File: src/rtl/snake_pkg.sv
// Shared definitions for the snake direction path: heading codes, reversal test
// and the step-handshake state encoding.
package snake_pkg;

   typedef logic [1:0] dir_t;

   localparam dir_t DIR_UP        = 2'b00;
   localparam dir_t DIR_RIGHT     = 2'b01;
   localparam dir_t DIR_DOWN      = 2'b10;
   localparam dir_t DIR_LEFT      = 2'b11;
   localparam dir_t RESET_HEADING = DIR_RIGHT;

   typedef enum logic {
      ST_IDLE = 1'b0,
      ST_ACK  = 1'b1
   } state_t;

   // Opposite headings differ only in the upper code bit.
   function automatic logic is_reversal(input dir_t a, input dir_t b);
      return (a ^ b) == 2'b10;
   endfunction

endpackage

File: src/rtl/direction_arbiter_if.sv
// Controller-facing bundle of the direction arbiter: button inputs, step
// handshake and queue status.
interface direction_arbiter_if #(
   parameter int QUEUE_DEPTH = 2
);
   localparam int PEND_W = $clog2(QUEUE_DEPTH) + 1;

   logic              clear;
   logic [3:0]        direction_in;
   logic              step_req;
   logic              step_ack;
   logic [1:0]        heading;
   logic [PEND_W-1:0] pending;
   logic              overflow;

   modport master (
      output clear, direction_in, step_req,
      input  step_ack, heading, pending, overflow
   );

   modport slave (
      input  clear, direction_in, step_req,
      output step_ack, heading, pending, overflow
   );
endinterface

File: src/rtl/dir_debounce.sv
// One-bit button filter: the output level follows the input only after
// DEB_CYCLES consecutive samples that disagree with it.
module dir_debounce #(
   parameter int DEB_CYCLES = 4
) (
   input  logic clka,
   input  logic restart_n,
   input  logic clear,
   input  logic din,
   output logic level
);
   localparam int CNT_W = $clog2(DEB_CYCLES + 1);

   logic [CNT_W-1:0] cnt_q, cnt_d;
   logic             level_q, level_d;

   always_comb begin
      cnt_d   = cnt_q;
      level_d = level_q;
      if (din == level_q) begin
         cnt_d = '0;
      end else if (cnt_q == CNT_W'(DEB_CYCLES - 1)) begin
         level_d = din;
         cnt_d   = '0;
      end else begin
         cnt_d = cnt_q + CNT_W'(1);
      end
   end

   always_ff @(posedge clka or negedge restart_n) begin
      if (!restart_n) begin
         cnt_q   <= '0;
         level_q <= 1'b0;
      end else if (clear) begin
         cnt_q   <= '0;
         level_q <= 1'b0;
      end else begin
         cnt_q   <= cnt_d;
         level_q <= level_d;
      end
   end

   assign level = level_q;
endmodule

File: src/rtl/direction_arbiter.sv
// Button presses -> round-robin pick -> legality filter -> small turn queue,
// drained one heading per step request. Optional input filter: DIR_DEBOUNCE_EN.
module direction_arbiter
   import snake_pkg::*;
#(
   parameter int QUEUE_DEPTH = 2,
   parameter int DEB_CYCLES  = 4
) (
   input logic               clka,
   input logic               restart_n,
   direction_arbiter_if.slave bus
);
   localparam int PTR_W = $clog2(QUEUE_DEPTH);
   localparam int CNT_W = $clog2(QUEUE_DEPTH) + 1;

   if (QUEUE_DEPTH < 2 || (QUEUE_DEPTH & (QUEUE_DEPTH - 1)) != 0) begin : g_bad_depth
      $error("QUEUE_DEPTH must be a power of two >= 2");
   end
   if (DEB_CYCLES < 1) begin : g_bad_deb
      $error("DEB_CYCLES must be >= 1");
   end

   logic [3:0] samp_q, prev_q, level, rise;

   always_ff @(posedge clka or negedge restart_n) begin
      if (!restart_n) begin
         samp_q <= '0;
         prev_q <= '0;
      end else if (bus.clear) begin
         samp_q <= '0;
         prev_q <= '0;
      end else begin
         samp_q <= bus.direction_in;
         prev_q <= level;
      end
   end

`ifdef DIR_DEBOUNCE_EN
   for (genvar gi = 0; gi < 4; gi++) begin : g_deb
      dir_debounce #(.DEB_CYCLES(DEB_CYCLES)) u_deb (
         .clka      (clka),
         .restart_n (restart_n),
         .clear     (bus.clear),
         .din       (samp_q[gi]),
         .level     (level[gi])
      );
   end
`else
   assign level = samp_q;
`endif

   assign rise = level & ~prev_q;

   dir_t             rr_ptr_q, heading_q, grant_idx, cand, tail;
   logic             grant_vld, legal, full, push, pop, drop;
   logic [PTR_W-1:0] wr_ptr_q, rd_ptr_q;
   logic [CNT_W-1:0] pending_q;
   logic             overflow_q;
   dir_t             q_mem [QUEUE_DEPTH];
   state_t           state_q, state_d;

   // Search order rr_ptr+1, +2, +3, then rr_ptr itself.
   always_comb begin
      grant_vld = 1'b0;
      grant_idx = rr_ptr_q;
      cand      = rr_ptr_q;
      for (int k = 1; k <= 4; k++) begin
         cand = rr_ptr_q + 2'(k);
         if (!grant_vld && rise[cand]) begin
            grant_vld = 1'b1;
            grant_idx = cand;
         end
      end
   end

   assign tail  = (pending_q != '0) ? q_mem[wr_ptr_q - PTR_W'(1)] : heading_q;
   assign legal = grant_vld && (grant_idx != tail) && !is_reversal(grant_idx, tail);
   assign full  = (pending_q == CNT_W'(QUEUE_DEPTH));
   assign push  = legal && !full;
   assign drop  = legal && full;
   assign pop   = (state_q == ST_IDLE) && (state_d == ST_ACK) && (pending_q != '0);

   always_ff @(posedge clka) begin
      if (push && !bus.clear) begin
         q_mem[wr_ptr_q] <= grant_idx;
      end
   end

   always_ff @(posedge clka or negedge restart_n) begin
      if (!restart_n) begin
         rr_ptr_q   <= DIR_UP;
         heading_q  <= RESET_HEADING;
         wr_ptr_q   <= '0;
         rd_ptr_q   <= '0;
         pending_q  <= '0;
         overflow_q <= 1'b0;
      end else if (bus.clear) begin
         rr_ptr_q   <= DIR_UP;
         heading_q  <= RESET_HEADING;
         wr_ptr_q   <= '0;
         rd_ptr_q   <= '0;
         pending_q  <= '0;
         overflow_q <= 1'b0;
      end else begin
         if (grant_vld) rr_ptr_q <= grant_idx;
         if (push) wr_ptr_q <= wr_ptr_q + PTR_W'(1);
         if (pop) begin
            rd_ptr_q  <= rd_ptr_q + PTR_W'(1);
            heading_q <= q_mem[rd_ptr_q];
         end
         if (push && !pop) pending_q <= pending_q + CNT_W'(1);
         else if (pop && !push) pending_q <= pending_q - CNT_W'(1);
         if (drop) overflow_q <= 1'b1;
      end
   end

   always_ff @(posedge clka or negedge restart_n) begin
      if (!restart_n)     state_q <= ST_IDLE;
      else if (bus.clear) state_q <= ST_IDLE;
      else                state_q <= state_d;
   end

   always_comb begin
      state_d = state_q;
      case (state_q)
         ST_IDLE: if (bus.step_req) state_d = ST_ACK;
         ST_ACK:  state_d = ST_IDLE;
         default: state_d = ST_IDLE;
      endcase
   end

   always_comb begin
      bus.step_ack = (state_q == ST_ACK);
   end

   assign bus.heading  = heading_q;
   assign bus.pending  = pending_q;
   assign bus.overflow = overflow_q;
endmodule

File: src/flat_wrapper.sv
// flat-port wrapper written by rule: the top's interface ports become plain ports
module direction_arbiter_flat import snake_pkg::*;
#(
   parameter int QUEUE_DEPTH = 2,
   parameter int DEB_CYCLES  = 4
)
  (clka, restart_n, bus_clear, bus_direction_in, bus_step_req, bus_step_ack, bus_heading, bus_pending, bus_overflow);
  direction_arbiter_if #(.QUEUE_DEPTH(QUEUE_DEPTH)) bus_i ();
  input logic clka;
  input logic restart_n;
  input wire logic [$bits(bus_i.clear)-1:0] bus_clear;
  input wire logic [$bits(bus_i.direction_in)-1:0] bus_direction_in;
  input wire logic [$bits(bus_i.step_req)-1:0] bus_step_req;
  output wire logic [$bits(bus_i.step_ack)-1:0] bus_step_ack;
  output wire logic [$bits(bus_i.heading)-1:0] bus_heading;
  output wire logic [$bits(bus_i.pending)-1:0] bus_pending;
  output wire logic [$bits(bus_i.overflow)-1:0] bus_overflow;
  assign bus_i.clear = bus_clear;
  assign bus_i.direction_in = bus_direction_in;
  assign bus_i.step_req = bus_step_req;
  assign bus_step_ack = bus_i.step_ack;
  assign bus_heading = bus_i.heading;
  assign bus_pending = bus_i.pending;
  assign bus_overflow = bus_i.overflow;
  direction_arbiter #(.QUEUE_DEPTH(QUEUE_DEPTH), .DEB_CYCLES(DEB_CYCLES)) u_core (.clka(clka), .restart_n(restart_n), .bus(bus_i));
endmodule
File: config.mk
export PLATFORM = asap7
export DESIGN_NAME = direction_arbiter_flat
export DESIGN_NICKNAME = d
export VERILOG_FILES = /design/src/rtl/snake_pkg.sv /design/src/rtl/direction_arbiter_if.sv /design/src/rtl/dir_debounce.sv /design/src/rtl/direction_arbiter.sv /design/src/flat_wrapper.sv
export SDC_FILE = /design/constraint.sdc
export NUM_CORES = 1
export LEC_CHECK = 0
export ABC_AREA = 1
export BUFFER_PORTS_ARGS = -buffer_cell BUFx4_ASAP7_75t_R
export CORE_AREA = 1 1 8.6 8.8
export CORNER = TC
export CTS_CLUSTER_SIZE = 25
export DETAILED_ROUTE_END_ITERATION = 8
export DIE_AREA = 0 0 9.6 9.8
export SYNTH_ARGS = -nofsm -noshare
export SYNTH_HDL_FRONTEND = slang
export SYNTH_HIERARCHICAL = 1
export SYNTH_MINIMUM_KEEP_SIZE = 0
export SYNTH_SLANG_ARGS = --single-unit
File: constraint.sdc
# times in ps, capacitances in fF
create_clock -name clka -period 310 [get_ports clka]
set_clock_uncertainty 5 [all_clocks]
set_input_delay 15.5 -clock clka [delete_from_list [all_inputs] [get_ports clka]]
set_output_delay 15.5 -clock clka [all_outputs]
set_load 1 [all_outputs]
==> summary.md <==
• 0.00850 — M4 Track Usage GR
• 22 — clock tree sinks
• 36.5% — relative area change from synthesis to final layout
• 373 µm — drt total wl
• 202 µm — routed length on M3
• 15 — iteration-0 DRC count of the detailed router
• 8 — final count of negative-setup-slack endpoints
• 22 — Seq cells post-synth
• 21.5 nW — Leak Pwr
• 0 — remaining antenna violation count after routing
• 0.377 — Initial Util
• 33 — count of yosys warnings during synthesis
• setup timing — violated checks
• 0.818 — proportion of register bits with asynchronous set or reset after synthesis
• 14 — number of placed I/O pins
• 0.0529 — aggregate global-route resource usage
• 291 — filler cell count
• 0.371 — proportion of synthesized chip area in sequential cells
• flop — sort of element at the start of the critical path
• 313 µm — DPL Wire Length
• 17 µm — routed length on M4
• 3 — total CTS buffers
• 2 — count of TritonRoute iterations in the first routing pass
• 40 ps — Clock transition at path regs
• 0.114 — GR Layer Usage M3
• -58.7 ps — slack of the critical path
• 0.587 — slew margin rel.
• 9.80 µm — die outline height
• 163 — cells after synthesis
• 2710 MHz — FMAX
• 13 — PortBufs
• 5.33 — Avg Vias per Cell
• finished with violations — result of the run
• 142 µm — M2 WL
• built — TritonCTS clock tree
• 0 — number of hold-slack violations in the final timing report
• 276 — number of cells after detailed placement
• 8 — biggest fanout along the worst timing path
• 19 — maximum number of pins on one net before global-route repair
• BUFx2 — root buffer cell
• 1.19 — final critical-path share of the clock period
• 57.2 µm² — CORE AREA
• flop — Critical Path End Type
• flop to flop — worst setup path category
• 397 ps — crit path DAT
• 0.132 µm² — Mean Syn Cell Area
• 0 — remaining global-route overflow
• 1 — number of H-tree branching levels
• 1.25 µm — routed length per placed instance
• 0.379 — layout cell share with drive strength beyond 1
• 132 ps — actual slew at the worst max-slew pin
• 0 — maximum capacitance violations
• 0 — n_diodes
• 94.1 µm² — overall die area
• 15 — FF-to-FF path depth
• 299 — Layout Cells excl Fill
• M2 — Top Usage Layer GRT
• DFFASRHQNx1 — prevailing post-synth register cell
• 9.60 µm — width of the die
• 7.99 µm² — combined flip-flop and latch cell area
• 2 — clk buf depth
• 252 — number of nets in the layout
• 4 — cell depth of the worst min-delay path
• 0 — number of remaining DRC errors
• 369 ps — post-route minimum period
• 21500 nW/µm² — total power divided by cell area
• 656 µm — wire length of the first global-routing pass
• 21.5 µm² — area of the mapped netlist
• 3.99 mV — maximum ir drop on the vdd rail
• 28 — placement row count
• 49 ps — clock insertion delay at the later pin of the skew report
• 11.6 µm² — footprint of the multi-input gates
• 1595 — via total after detailed routing
• input port to flop — worst min-delay path category
• 31 — number of distinct standard cells referenced by the synthesized netlist
• 0 — max-slew violations
• 0.547 — routability congestion estimate
• 338 ps — data required time at the worst endpoint
• 11.3 ps — worst hold slack across all endpoints
• true — setup repair after global routing missed its margin
• 0.115 — M2 layer usage reported by global route
• 1573 — number of global-route vias before repair
state kept, by name, summed over array words and instances, names as in the netlist:
signal	cells
u_core/bus.heading	2
u_core/rr_ptr_q	2
u_core/prev_q	4
u_core/level	4
u_core/bus.overflow	1
u_core/q_mem	4
u_core/rd_ptr_q	1
u_core/wr_ptr_q	1
u_core/bus.step_ack	1
u_core/bus.pending	2
metrics by stage:
stage	setup TNS [ps]	instance area, µm²	setup WS [ps]	total power, W	util
2_1_floorplan	-295	22.4	-46.0	0.000464	-
3_3_place_gp	-323	27.6	-51.4	0.000569	0.483
3_5_place_dp	-368	27.6	-57.1	0.000574	0.483
4_1_cts	-403	29.3	-60.7	0.000631	0.513
5_1_grt	-498	29.4	-73.6	0.000659	0.514
6_report	-379	29.4	-58.7	0.000632	0.514
logic make-up after synthesis:
group                  share of synthesized area
AND/OR/NAND/NOR                            0.250
AO/OA/AOI/OAI                              0.259
buffers and inverters                     0.0955
flip-flops                                 0.371
XOR/XNOR                                  0.0223
other                                    0.00203
placed cells by master (no fill, tap or decap), drive strengths merged, types with 2 or more instances in the layout:
master     synthesis  routed
AND2               9       9
AND3               4       4
AO21               9       9
AOI21             16      16
BUF                4      66
DFFASRHQN         18      18
DFFHQN             4       4
INV               31      32
NAND2             15      15
NAND3              5       5
NOR2              16      16
OAI21             20      20
TIEHI              1      18
XOR2               2       2
critical path: stages (launching register included):
cell         delay, ps
DFFASRHQNx1         65
BUFx6f              27
INVx6               13
OAI21x1             10
NAND2x1             18
NAND2x2             21
INVx2               10
OAI21x1             32
NOR3x1              28
INVx1               17
OAI21x1             17
NOR2x2              22
NAND2x2             16
AOI21x1             23
NAND2x1             13
NAND2x1             12
cells in the mapped netlist (3+ instances only):
| master | count | area (µm²) |
|---|---|---|
| DFFASRHQNx1 | 18 | 6.82 |
| NOR2x1 | 14 | 1.22 |
| AND3x1 | 4 | 0.350 |
| NAND2x1 | 12 | 1.05 |
| AND2x2 | 9 | 0.787 |
| INVx1 | 26 | 1.14 |
| AOI21x1 | 16 | 1.87 |
| OAI21x1 | 20 | 2.33 |
| NAND2x2 | 3 | 0.437 |
| AO21x1 | 9 | 0.787 |
| DFFHQNx1 | 4 | 1.17 |
| NAND3x1 | 5 | 0.802 |
final timing paths:
kind                                     from                     to  slack, ps
max in group asynchronous           restart_n  u_core/bus.heading[0]        240
hold / removal                   bus_step_req    u_core/bus.step_ack         11
min in group asynchronous           restart_n  u_core/bus.pending[0]         14
setup reg to reg           u_core/rr_ptr_q[0]  u_core/bus.pending[0]        -59
hold reg to reg            u_core/q_mem[0][0]     u_core/q_mem[0][0]         45
setup / recovery           u_core/rr_ptr_q[0]  u_core/bus.pending[0]        -59
area by class of cell:
cell class	count	share of cell area
clock buffer	3	0.00744
tap	56	0.0556
multi-input combinational	105	0.394
sequential	22	0.272
tie	18	0.0268
clock inverter	1	0.00248
inverter	31	0.0516
timing repair buffer	63	0.190
power breakdown:
group	total (W)	internal, W	switching (W)
combinational	0.000480	0.000215	0.000265
clock	0.0000379	0.0000114	0.0000265
sequential	0.000115	0.000100	0.0000145
total	0.000632	0.000326	0.000306
repair_timing:
action / in CTS / in global routing
hold buffers: 15 / 0
endpoints found under the hold margin: 27 / 0
setup buffers: 3 / 1
gates resized for setup: 2 / 0
endpoints found under the setup margin: 8 / 9
pin swaps: 8 / 4
per-layer routing:
metal	vias up	part of all wire
M7	-	0
M6	0	0
M5	0	0.029
M4	13	0.046
M3	58	0.54
M2	863	0.38
M1	661	-
(Power assumes the default switching activity.)
